File: src/rtl/link_scheduler.sv
`default_nettype none
// ============================================================================
// Module   : link_scheduler
// Purpose  : Schedules the power board's serial links. Once per PERIOD cycles
//            it snapshots the outgoing SMPS (24-bit) and ESP32 (16-bit)
//            control frames and sends them MSB byte first through one shared
//            byte transmitter, steering it with tx_sel_o. Separately, it
//            rebuilds 3-byte SMPS telemetry frames from the receiver byte
//            stream and drops partial frames that go quiet.
//
// Build option : LINK_SCHEDULER_ESP_EN
//            defined   -> round = SMPS x3, one gap cycle, ESP x2
//            undefined -> round = SMPS x3 only, tx_sel_o tied 0,
//                         esp_frame_i ignored
//
// Parameters :
//   PERIOD      cycles per transmit round (16 .. 2^20)
//   RX_TIMEOUT  idle cycles allowed between bytes of one RX frame (4 .. 2^16)
//
// Ports :
//   clk, rst_n        clock (rising edge) / async active-low reset
//   smps_frame_i      SMPS frame, sampled at round start
//   esp_frame_i       ESP32 frame, sampled at round start
//   tx_data_o         byte to transmitter
//   tx_valid_o        byte valid, held until tx_ready_i
//   tx_ready_i        transmitter accepts byte
//   tx_sel_o          link steering: 0 = SMPS, 1 = ESP32
//   rx_data_i         byte from SMPS receiver
//   rx_valid_i        one-cycle strobe for rx_data_i
//   smps_rx_o         last complete received frame
//   smps_rx_valid_o   one-cycle pulse, smps_rx_o updated
//   rx_err_o          one-cycle pulse, partial frame discarded
//   overrun_o         one-cycle pulse, period tick during an active round
//   busy_o            FSM not idle
//
// Revision : 1.0  initial release
// ============================================================================
module link_scheduler #(
    parameter int PERIOD     = 50000,
    parameter int RX_TIMEOUT = 2000
) (
    input  logic        clk,
    input  logic        rst_n,
    input  logic [23:0] smps_frame_i,
    input  logic [15:0] esp_frame_i,
    output logic [7:0]  tx_data_o,
    output logic        tx_valid_o,
    input  logic        tx_ready_i,
    output logic        tx_sel_o,
    input  logic [7:0]  rx_data_i,
    input  logic        rx_valid_i,
    output logic [23:0] smps_rx_o,
    output logic        smps_rx_valid_o,
    output logic        rx_err_o,
    output logic        overrun_o,
    output logic        busy_o
);

    localparam int CNT_W = $clog2(PERIOD);
    localparam int TO_W  = $clog2(RX_TIMEOUT);

    localparam logic [CNT_W-1:0] TICK_VAL = CNT_W'(PERIOD - 1);
    localparam logic [TO_W-1:0]  TO_LAST  = TO_W'(RX_TIMEOUT - 1);

    // ------------------------------------------------------------------------
    // Free-running period counter
    // ------------------------------------------------------------------------
    logic [CNT_W-1:0] period_cnt_q;
    logic             tick;

    assign tick = (period_cnt_q == TICK_VAL);

    always_ff @(posedge clk or negedge rst_n) begin
        if (!rst_n) begin
            period_cnt_q <= '0;
        end else if (tick) begin
            period_cnt_q <= '0;
        end else begin
            period_cnt_q <= period_cnt_q + CNT_W'(1);
        end
    end

    // ------------------------------------------------------------------------
    // Transmit FSM
    // ------------------------------------------------------------------------
`ifdef LINK_SCHEDULER_ESP_EN
    typedef enum logic [1:0] {
        ST_IDLE = 2'd0,
        ST_SMPS = 2'd1,
        ST_GAP  = 2'd2,
        ST_ESP  = 2'd3
    } state_e;
`else
    typedef enum logic [0:0] {
        ST_IDLE = 1'b0,
        ST_SMPS = 1'b1
    } state_e;
`endif

    state_e      state_q, state_d;
    logic [1:0]  idx_q, idx_d;
    logic [23:0] snap_smps_q;
    logic        load_snap;
    logic        overrun_q;

`ifdef LINK_SCHEDULER_ESP_EN
    logic [15:0] snap_esp_q;
`else
    // esp_frame_i has no sink in the SMPS-only build.
    logic unused_esp;
    assign unused_esp = ^esp_frame_i;
`endif

    always_ff @(posedge clk or negedge rst_n) begin
        if (!rst_n) begin
            state_q     <= ST_IDLE;
            idx_q       <= 2'd0;
            snap_smps_q <= '0;
`ifdef LINK_SCHEDULER_ESP_EN
            snap_esp_q  <= '0;
`endif
            overrun_q   <= 1'b0;
        end else begin
            state_q   <= state_d;
            idx_q     <= idx_d;
            // A tick that lands mid-round is reported and dropped, not queued.
            overrun_q <= tick && (state_q != ST_IDLE);
            if (load_snap) begin
                snap_smps_q <= smps_frame_i;
`ifdef LINK_SCHEDULER_ESP_EN
                snap_esp_q  <= esp_frame_i;
`endif
            end
        end
    end

    // Outputs are decoded from registered state only, so tx_data_o cannot
    // move while a byte waits for tx_ready_i.
    always_comb begin
        state_d    = state_q;
        idx_d      = idx_q;
        load_snap  = 1'b0;
        tx_valid_o = 1'b0;
        tx_data_o  = 8'h00;
        tx_sel_o   = 1'b0;

        case (state_q)
            ST_IDLE: begin
                if (tick) begin
                    load_snap = 1'b1;
                    idx_d     = 2'd0;
                    state_d   = ST_SMPS;
                end
            end

            ST_SMPS: begin
                tx_valid_o = 1'b1;
                case (idx_q)
                    2'd0:    tx_data_o = snap_smps_q[23:16];
                    2'd1:    tx_data_o = snap_smps_q[15:8];
                    default: tx_data_o = snap_smps_q[7:0];
                endcase
                if (tx_ready_i) begin
                    if (idx_q == 2'd2) begin
                        idx_d = 2'd0;
`ifdef LINK_SCHEDULER_ESP_EN
                        state_d = ST_GAP;
`else
                        state_d = ST_IDLE;
`endif
                    end else begin
                        idx_d = idx_q + 2'd1;
                    end
                end
            end

`ifdef LINK_SCHEDULER_ESP_EN
            // One dead cycle with tx_sel already switched, so the steering
            // never changes under a valid byte.
            ST_GAP: begin
                tx_sel_o = 1'b1;
                state_d  = ST_ESP;
            end

            ST_ESP: begin
                tx_sel_o   = 1'b1;
                tx_valid_o = 1'b1;
                tx_data_o  = idx_q[0] ? snap_esp_q[7:0] : snap_esp_q[15:8];
                if (tx_ready_i) begin
                    if (idx_q[0]) begin
                        idx_d   = 2'd0;
                        state_d = ST_IDLE;
                    end else begin
                        idx_d = 2'd1;
                    end
                end
            end
`endif

            default: begin
                state_d = ST_IDLE;
            end
        endcase
    end

    assign busy_o    = (state_q != ST_IDLE);
    assign overrun_o = overrun_q;

    // ------------------------------------------------------------------------
    // Receive frame assembler
    // ------------------------------------------------------------------------
    logic [1:0]      rx_cnt_q;
    logic [15:0]     rx_shift_q;
    logic [TO_W-1:0] rx_timer_q;
    logic [23:0]     smps_rx_q;
    logic            smps_rx_valid_q;
    logic            rx_err_q;

    // rx_timer_q counts cycles since the last strobe (1 in the cycle after
    // it), so rx_err_o rises exactly RX_TIMEOUT cycles after the last byte.
    always_ff @(posedge clk or negedge rst_n) begin
        if (!rst_n) begin
            rx_cnt_q        <= 2'd0;
            rx_shift_q      <= '0;
            rx_timer_q      <= '0;
            smps_rx_q       <= '0;
            smps_rx_valid_q <= 1'b0;
            rx_err_q        <= 1'b0;
        end else begin
            smps_rx_valid_q <= 1'b0;
            rx_err_q        <= 1'b0;
            if (rx_valid_i) begin
                rx_timer_q <= TO_W'(1);
                if (rx_cnt_q == 2'd2) begin
                    smps_rx_q       <= {rx_shift_q, rx_data_i};
                    smps_rx_valid_q <= 1'b1;
                    rx_cnt_q        <= 2'd0;
                end else begin
                    rx_shift_q <= {rx_shift_q[7:0], rx_data_i};
                    rx_cnt_q   <= rx_cnt_q + 2'd1;
                end
            end else if (rx_cnt_q != 2'd0) begin
                if (rx_timer_q == TO_LAST) begin
                    // Stale bytes in rx_shift_q are shifted out by the next
                    // frame before they can be used.
                    rx_cnt_q <= 2'd0;
                    rx_err_q <= 1'b1;
                end else begin
                    rx_timer_q <= rx_timer_q + TO_W'(1);
                end
            end
        end
    end

    assign smps_rx_o       = smps_rx_q;
    assign smps_rx_valid_o = smps_rx_valid_q;
    assign rx_err_o        = rx_err_q;

endmodule
`default_nettype wire

File: config.mk
export PLATFORM = ihp-sg13g2
export DESIGN_NAME = link_scheduler
export DESIGN_NICKNAME = d
export VERILOG_FILES = /design/src/rtl/link_scheduler.sv
export SDC_FILE = /design/constraint.sdc
export NUM_CORES = 1
export LEC_CHECK = 0
export ABC_AREA = 1
export BUFFER_PORTS_ARGS = -buffer_cell sg13g2_buf_1
export CELL_PAD_IN_SITES_DETAIL_PLACEMENT = 0
export CELL_PAD_IN_SITES_GLOBAL_PLACEMENT = 1
export CORE_MARGIN = 20
export CORE_UTILIZATION = 44
export CTS_CLUSTER_DIAMETER = 30
export DETAILED_ROUTE_END_ITERATION = 10
export GPL_ROUTABILITY_DRIVEN = 0
export PLACE_DENSITY_LB_ADDON = 0.05
export SLEW_MARGIN = 20
export SYNTH_ARGS = -nofsm -noshare
export SYNTH_HDL_FRONTEND = slang
export SYNTH_SLANG_ARGS = --single-unit
File: constraint.sdc
create_clock -name clk -period 1.5 [get_ports clk]
set_input_delay 0.075 -clock clk [delete_from_list [all_inputs] [get_ports clk]]
set_output_delay 0.075 -clock clk [all_outputs]
set_load 0.03 [all_outputs]
==> results.cfg, run 1 <==
[status]
status = complete, but fails checks
violations = fanout limit

[critical_path]
cp_slowest_cell = dfrbpq_1
cp.depth = 6
crit_start = busy_o
r2r_cells = 8
critPathBufInv = 3
r2r-end = snap_smps_q[3]
crit_type = register to output port
crit_path_end_kind = output port
rrSetupSlack_ns = 0.20
path_cells = inv_1, nor3_1, buf_2, a22oi_1, o21ai_1, buf_1
r2r_start = period_cnt_q[10]
cpPeakStageDelay_ns = 0.21
cp_top_family = buffers and inverters
startpoint_type = register
cp.required_ns = 1.42
critPathMaxFanout = 6
arrival_ns = 1.26
crit_path_end = tx_data_o[2]

[floorplanning]
fp.coreArea_sq_mm = 0.01629
start_util = 0.4628
dieArea_sq_mm = 0.02920
taps = 0
dieHeight_um = 170.9
die_x_um = 170.9
pin_count = 90
fp-row-count = 33

[hold_path]
hold_path.class = input port to register

[yosys]
yosysUniqueCellTypes = 24
synth-main-ff-cell = dfrbpq_1
syn-cell-area_sq_mm = 0.007537
synth_top_area_frac = 0.6435
avgSynthCellArea_sq_um = 19.28
synthCells = 391
netlist_top_cells_area = dfrbpq_1 (64%), mux2_1 (7.7%), nand2_1 (5.1%)
synth_warnings = 1
seq_area_frac_synth = 0.6435
synthesis.nets = 443
ys_ff_latch = 99
yosys.area.top_type = dfrbpq_1

[route]
drc = 0
wl_per_cell_um = 22.06
drtPass1Iterations = 4
wl_metal3_mm = 5.783
drt_iter0_drc = 91
metal2_length_mm = 6.612
dr_wl_metal4_um = 44
top_layer = Metal4
drt-total-wl_mm = 12.44
ant_nets = 0
routed_via_density = 5.333
num_vias = 3008

[timing]
maxSlewHeadroom = 0.8473
final_hold_viol_count = 0
clock-skew-final_ns = 0.004270
slew_violations = 0
setup_tns_ns = 0
setup_viol = 0
fin_crit_ns = 1.336
fmax_ghz = 0.7482
worst_pin_slew_ns = 0.3828
fin_crit_sh = 0.8910
drv_fanout = 1
fin_ws_ns = 0.1635
grt_setup_unrepaired = false

[placed_design]
portBuffers = 72
dp_hpwl_mm = 9.400
pre_cts_ws_ns = 0.2053

[clocking]
cts_root_buf = buf_4
cts_buffers = 17
htree_levels = 4
insertion_delay_ns = 0.33
path_clk_slew_ns = 0.04
clock-sinks = 99
clk_path_buf_depth = 2
cts_tree = done

[layout]
nets = 605
post_route_cells_drive_above_1_share = 0.06028
synthToLayoutAreaGrowth_pct = 24.65
fillCellCount = 872
antenna_cells = 0

[power_and_ir_drop]
ir_drop_mv = 4.857
p_switching_mw = 1.524
seqPwrFrac = 0.624
pwr_density_cell_mw_per_mm2 = 736.5
clkPwrFrac = 0.213
power.total_mw = 6.919
leakage_nw = 487.1
p_int_mw = 5.394
power_frac_comb = 0.163
switching_share = 0.2203

[grt]
grt_max_degree = 17
track_usage = 0.06163
grt_pass1_wl_mm = 20.41
antenna_found_initial = 0
grt_pass1_vias = 3381
grt_overflow_total = 0

[run]
drv_cap = 0
## how the worst min path moves through the flow
stage                       startpoint            to  slack, ns  depth (start not counted)
after floorplan                  rst_n        busy_o       0.17                          0
after global placement    rx_data_i[3]  smps_rx_o[3]       0.26                          3
after detailed placement  rx_data_i[4]  smps_rx_o[4]       0.26                          3
after CTS                   tx_ready_i        busy_o       0.02                          4
after global routing        tx_ready_i        busy_o       0.04                          4
final                       tx_ready_i        busy_o       0.04                          4
## area by class of cell
type	count	area, sq um	share of cell area
clock inverters	13	70.76	0.007532
multi-input cells	236	2362	0.2514
clock buffers	17	391.9	0.04171
flip-flops and latches	99	4850	0.5162
tie cells	1	7.258	0.0007725
repair buffers	157	1490	0.1586
inverters	41	223.2	0.02375
## cell usage in the layout, fill, tap and decap left out, types with 15 or more instances in the layout
cell type      synthesis  layout
inv_1                 41      54
dlygate4sd3_1          0      33
nand3_1               16      16
nand2_1               53      53
o21ai_1               30      30
mux2_1                32      32
nor2_1                36      36
dfrbpq_1              99      99
a21oi_1               22      22
nor3_1                16      15
buf_8                  0      18
buf_1                 14     115
## flip-flops by register name (all words and copies together) (netlist names)
signal	flops
busy_o	1
rx_shift_q	16
rx_cnt_q	2
rx_timer_q	11
snap_smps_q	24
overrun_o	1
smps_rx_o	24
smps_rx_valid_o	1
rx_err_o	1
period_cnt_q	16
idx_q	2
## layer usage
layer   vias to the layer above  track usage
Metal1                     1699            -
Metal2                     1298       0.1478
Metal3                       11       0.1036
Metal4                        0            0
Metal5                        -            0
## cells by family (layout without fill, tap and decap cells)
group	Yosys count	after routing	synth area share
XOR/XNOR	7	7	0.01348
buffers and inverters	55	228	0.04309
multiplexers	32	32	0.07703
flip-flops	99	99	0.6435
AND/OR/NAND/NOR	143	143	0.1565
other	1	1	0.0009629
AO/OA/AOI/OAI	54	54	0.06547
## synth_stat cells, types with 4 or more instances
cell	number
dfrbpq_1	99
nand2_1	53
inv_1	41
nor2_1	36
mux2_1	32
o21ai_1	30
a21oi_1	22
nand3_1	16
nor3_1	16
buf_1	14
nor2b_1	6
and2_1	4
xnor2_1	4
## timing repair
action                                 4_1_cts  5_1_grt
setup buffers                                0        3
setup endpoints to repair                    3        4
pin swaps                                    0        1
endpoints found under the hold margin       41        0
hold buffers                                33        0
gates cloned                                 0        0
resized for setup                            1        1
## power by group through the flow
| stage | Combinational [mW] | Clock [mW] | Sequential (mW) |
|---|---|---|---|
| floorplan | 0.408 | 0 | 4.61 |
| global placement | 1.08 | 0 | 4.35 |
| detailed placement | 1.08 | 0 | 4.36 |
| CTS | 1.14 | 1.52 | 4.33 |
| global route | 1.25 | 1.62 | 4.36 |
| finish | 1.13 | 1.47 | 4.32 |
## through the flow
stage                     hold slack (ns)    util  instances  cell area (sq um)
final                             0.04280  0.5769        564               9395
after floorplan                    0.1720       -        391               7537
after global routing              0.03590  0.5769        564               9395
after CTS                         0.02446  0.5753        561               9370
after global placement             0.2620  0.5134        498               8361
after detailed placement           0.2638  0.5134        498               8361
## worst register-to-register path, stage delays in order (launching register included)
cell and delay, ns:
dfrbpq_1 0.21, nor2_1 0.08, nand3_1 0.08, nor4_1 0.14
and3_1 0.16, nand2_1 0.05, buf_2 0.13, buf_1 0.16
mux2_1 0.17
No activity file was read; power rests on OpenSTA's default activity.
==> run 2: changes to the inputs <==
Settings changed: ABC_AREA 1 to not set, CAP_MARGIN set to 20, CORE_UTILIZATION 44 to 45.
==> run 2 against run 1 <==
  * The run still ends with fanout limit unresolved
  * Largest cell class unchanged
  * Sequential share of layout area down 0.80 points
  * Non-clock buffer count down 4
  * Total power down 1.5%
  * Fmax up 0.11%
==> results.cfg, run 2 <==
[clocking]
path_clk_slew_ns = 0.04
htree_levels = 4
ctsResizeCount = 0
clk_path_buf_depth = 2
cts_tree = done
insertion_delay_ns = 0.34
clock-sinks = 99
cts_buffers = 17
cts_root_buf = buf_4

[status]
violations = fanout limit
status = complete, but fails checks

[layout]
antenna_cells = 0
layout_common_cells = buf_1 (113), dfrbpq_1 (99), mux2_1 (65), dlygate4sd3_1 (34), nor2_1 (22)
final_cells = 514
fillCellCount = 897
post_route_cells_drive_above_1_share = 0.04669
final_common_cell = buf_1
nets = 555
multi_input_area_sq_mm = 0.002734
seqCellArea_sq_mm = 0.004850
synthToLayoutAreaGrowth_pct = 22.76

[critical_path]
crit_path_end_kind = output port
critPathMaxFanout = 8
crit_path_end = tx_data_o[3]
r2r-end = snap_smps_q[23]
crit_start = idx_q[0]
r2r_start = period_cnt_q[1]
arrival_ns = 1.26
r2r_cells = 6
startpoint_type = register
rrSetupSlack_ns = 0.18
cp.required_ns = 1.42
crit_type = register to output port

[route]
metal2_length_mm = 7.298
wl_per_cell_um = 24.70
dr_wl_metal4_um = 90
drc = 0
drt-total-wl_mm = 12.70
top_layer = Metal4
drt_iter0_drc = 121
drtPass1Iterations = 4
ant_nets = 0
routed_via_density = 5.698
wl_metal3_mm = 5.306
num_vias = 2929

[timing]
maxSlewHeadroom = 0.8679
slew_violations = 0
drv_fanout = 1
fin_crit_sh = 0.8900
fin_crit_ns = 1.335
final_hold_viol_count = 0
setup_tns_ns = 0
setup_viol = 0
fmax_ghz = 0.7491
worst_pin_slew_ns = 0.3311
clock-skew-final_ns = 0.002934
fin_ws_ns = 0.1650
grt_setup_unrepaired = false

[yosys]
avgSynthCellArea_sq_um = 22.40
synth_warnings = 1
yosys.area.top_type = dfrbpq_1
netlist_top_cells_area = dfrbpq_1 (62%), mux2_1 (15%), xnor2_1 (2.8%)
synthesis.nets = 399
synth_top_area_frac = 0.6240
synthCells = 347
ys_ff_latch = 99
synthTopCellsByCount = dfrbpq_1 (99), mux2_1 (65), nor2_1 (22)
synth-main-ff-cell = dfrbpq_1
yosysMostFrequentCell = dfrbpq_1
seq_area_frac_synth = 0.6240
syn-cell-area_sq_mm = 0.007773
yosysUniqueCellTypes = 27

[grt]
grt_overflow_total = 0
grt_max_degree = 17
track_usage = 0.06136
grt_pass1_vias = 3142
antenna_found_initial = 0
grt_pass1_wl_mm = 20.10

[power_and_ir_drop]
pwr_density_cell_mw_per_mm2 = 714.5
power.total_mw = 6.817
leakage_nw = 513.9
ir_drop_mv = 7.320

[floorplanning]
fp-row-count = 34
fp.coreArea_sq_mm = 0.01684
die_x_um = 171.4
dieHeight_um = 171.4
dieArea_sq_mm = 0.02939
pin_count = 90
taps = 0
start_util = 0.4615

[placed_design]
pre_cts_ws_ns = 0.1699
dp.cells = 450
portBuffers = 72
dp_hpwl_mm = 9.389

[hold_path]
hold_path.class = input port to register

[run]
drv_cap = 0
## run 2: how the worst min path moves through the flow
stage / startpoint / endpoint / slack (ns) / cells after the start
3_5_place_dp: smps_frame_i[14] / snap_smps_q[14] / 0.27 / 2
5_1_grt: tx_ready_i / busy_o / 0.01 / 3
2_1_floorplan: rst_n / busy_o / 0.17 / 0
3_3_place_gp: smps_frame_i[22] / snap_smps_q[22] / 0.27 / 2
6_report: tx_ready_i / busy_o / 0.03 / 3
4_1_cts: tx_ready_i / busy_o / 0.02 / 3
## run 2: routing by layer
layer   GRT usage  vias up
Metal5          0        -
Metal4          0        0
Metal3    0.08941       22
Metal2     0.1650     1297
Metal1          -     1610
## run 2: final cells by class
cell class | instances | share of cell area
Sequential cell | 99 | 0.5083
Multi-Input combinational cell | 225 | 0.2866
Timing Repair Buffer | 153 | 0.1525
Clock buffer | 17 | 0.04107
Clock inverter | 13 | 0.007416
Inverter | 6 | 0.003423
Tie cell | 1 | 0.0007606
## run 2: repair_timing
item | CTS | global route
endpoints found under the setup margin | 0 | 0
hold buffers | 34 | 0
hold endpoints to repair | 45 | 0
setup buffers | 0 | 0
## run 2: metrics by stage
| step | hold slack, ns | area [sq um] | util |
|---|---|---|---|
| after floorplan | 0.1720 | 7773 | - |
| after CTS | 0.01640 | 9542 | 0.5666 |
| after global routing | 0.01126 | 9542 | 0.5666 |
| after detailed placement | 0.2667 | 8524 | 0.5061 |
| after global placement | 0.2655 | 8524 | 0.5061 |
| final | 0.02684 | 9542 | 0.5666 |
## run 2: worst max-delay path, cell delays in order (launching register included)
cell and delay (ns):
dfrbpq_1 0.25, buf_1 0.18, a21oi_1 0.10, o21ai_1 0.12
and2_1 0.12, buf_1 0.16
## run 2: report_power, final
part	internal [mW]	switching, mW	total (mW)
Sequential	4.18	0.167	4.35
Clock	0.831	0.652	1.48
Combinational	0.435	0.553	0.988
Total	5.44	1.37	6.82
## run 2: kinds of logic after synthesis
logic type / Yosys count / synth area share
AND/OR/NAND/NOR: 112 / 0.1296
flip-flops: 99 / 0.6240
AO/OA/AOI/OAI: 29 / 0.03501
multiplexers: 65 / 0.1517
buffers and inverters: 22 / 0.02334
XOR/XNOR: 19 / 0.03548
other: 1 / 0.0009337
==> run 3: changes to the inputs <==
Settings changed: BUFFER_PORTS_ARGS -buffer_cell sg13g2_buf_1 to not set, CORE_UTILIZATION 45 to 51, DONT_BUFFER_PORTS set to 1, HOLD_SLACK_MARGIN set to 0.12.
Clock period 1.5 ns to 1.43 ns, I/O delays scaled along.
==> run 3 against run 2 <==
  * The flow finishes with violations (hold timing, fanout limit)
  * Cell count is 17% lower
  * Hold slack lost 0.19 ns
  * Via count decreased by 11%
  * Register-to-register slack about the same
  * Sequential power rose by 14%
  * Largest cell class unchanged
  * Highest routed layer unchanged
==> results.cfg, run 3 (same netlist as run 2, synthesis figures left out) <==
[clocking]
cts_buffers = 17
cts_root_buf = buf_4
cts_tree = done
insertion_delay_ns = 0.34
htree_levels = 4
ctsResizeCount = 0
clock-sinks = 99
path_clk_slew_ns = 0.04
cts_hold_buf = 34
clk_path_buf_depth = 2

[layout]
synthToLayoutAreaGrowth_pct = 14.82
design_area_sq_mm = 0.008925
post_route_cells_drive_above_1_share = 0.05399
nets = 467
final_common_cell = dfrbpq_1
fillCellCount = 673
antenna_cells = 0
layout_common_cells = dfrbpq_1 (99), mux2_1 (65), dlygate4sd3_1 (34), buf_1 (26), nor2_1 (22)

[timing]
grt_setup_unrepaired = false
fin_crit_sh = 0.9164
maxSlewHeadroom = 0.8639
worst_pin_slew_ns = 0.3413
clock-skew-final_ns = 0.005355
fin_crit_ns = 1.311
whs_ns = -0.1630
setup_tns_ns = 0
final_hold_viol_count = 99
fmax_ghz = 0.7631
setup_viol = 0
drv_fanout = 1
slew_violations = 0

[power_and_ir_drop]
p_switching_mw = 1.354
clkPwrFrac = 0.223
ir_drop_mv = 9.539
power.total_mw = 6.946
leakage_nw = 406.2
seqPwrFrac = 0.711
pwr_density_cell_mw_per_mm2 = 778.2
p_int_mw = 5.591
switching_share = 0.1949
power_frac_comb = 0.065

[route]
drc = 0
ant_nets = 0
drt_iter0_drc = 92
num_vias = 2609
dr_wl_metal4_um = 21
routed_via_density = 6.124
drt-total-wl_mm = 11.72
drtPass1Iterations = 4
wl_metal3_mm = 5.435
metal2_length_mm = 6.266
wl_per_cell_um = 27.52

[floorplanning]
dieArea_sq_mm = 0.02672
fp.coreArea_sq_mm = 0.01440
fp-row-count = 31
dieHeight_um = 163.5
taps = 0
pin_count = 90
start_util = 0.5398
die_x_um = 163.5

[critical_path]
r2r_cells = 6
crit_start = idx_q[0]
cpPeakStageDelay_ns = 0.26
crit_path_end = tx_data_o[7]
arrival_ns = 1.24
crit_path_end_kind = output port
cp_slowest_cell = dfrbpq_1
critPathMaxFanout = 8
path_common_cell = buf_1
r2r-end = snap_smps_q[0]
crit_type = register to output port
cp_top_family = buffers and inverters
path_cells = buf_1, buf_1, a21oi_1, o21ai_1, and2_1
critPathBufInv = 2
cp.depth = 5
r2r_start = period_cnt_q[2]
rrSetupSlack_ns = 0.18
startpoint_type = register
cp.required_ns = 1.36

[placed_design]
postPlaceCellArea_sq_mm = 0.007885
dp_hpwl_mm = 8.049
portBuffers = 0

[grt]
grt_max_degree = 100
grt_pass1_wl_mm = 18.60
grt_pass1_vias = 2842
track_usage = 0.06167
grt_overflow_total = 0
antenna_found_initial = 0

[hold_path]
hold_path.class = input port to asynchronous set/reset pin

[status]
status = complete, but fails checks
violations = hold timing, fanout limit

[run]
drv_cap = 0
[run 3: worst min-delay path by stage]
stage / depth (start not counted) / slack (ns) / endpoint / start
2_1_floorplan: 0 / 0.17 / busy_o / rst_n
4_1_cts: 0 / -0.15 / smps_rx_o[13] / rst_n
3_3_place_gp: 1 / 0.14 / rx_timer_q[6] / rx_valid_i
6_report: 0 / -0.16 / smps_rx_o[13] / rst_n
5_1_grt: 0 / -0.18 / smps_rx_o[13] / rst_n
3_5_place_dp: 1 / 0.14 / rx_err_o / rx_valid_i
[run 3: final cells by class]
cell class              count  area (sq um)  share of cell area
clock buffers              17         391.9             0.04391
multi-input cells         225          2734              0.3064
repair buffers             65         838.3             0.09392
tie cells                   1         7.258           0.0008132
inverters                   6         32.66            0.003659
flip-flops and latches     99          4850              0.5434
clock inverters            13         70.76            0.007928
[run 3: repair_timing]
item,in CTS,in global routing
setup buffers,0,0
setup endpoints to repair,0,0
endpoints found under the hold margin,157,99
[run 3: stage by stage]
stage               worst slack [ns]    util  std cells  hold slack, ns
floorplan                     0.1020       -        347          0.1685
global placement              0.1657  0.5476        359          0.1373
detailed placement            0.1655  0.5476        359          0.1365
CTS                           0.1063  0.6183        423         -0.1465
global route                0.009210  0.6198        426         -0.1754
finish                        0.1195  0.6198        426         -0.1630
[run 3: per-layer routing]
layer / part of all wire / track usage
Metal2: 0.53 / 0.1514
Metal3: 0.46 / 0.1008
Metal4: 0.0018 / 0.0001717
Metal5: 0 / 0
[run 3: worst register-to-register path, delay by kind of cell, from the launching register on]
family / cells / stage delay, ns
buffers and inverters: 2 / 0.23
AND/OR/NAND/NOR: 3 / 0.54
flip-flops: 1 / 0.21
multiplexers: 1 / 0.16
[run 3: power by group through the flow]
stage | clock, mW | combinational (mW) | sequential [mW]
after floorplan | 0 | 0.354 | 4.87
after global placement | 0 | 0.380 | 5.00
after detailed placement | 0 | 0.400 | 5.00
after CTS | 1.59 | 0.455 | 4.97
after global routing | 1.69 | 0.493 | 5.00
final | 1.55 | 0.453 | 4.94
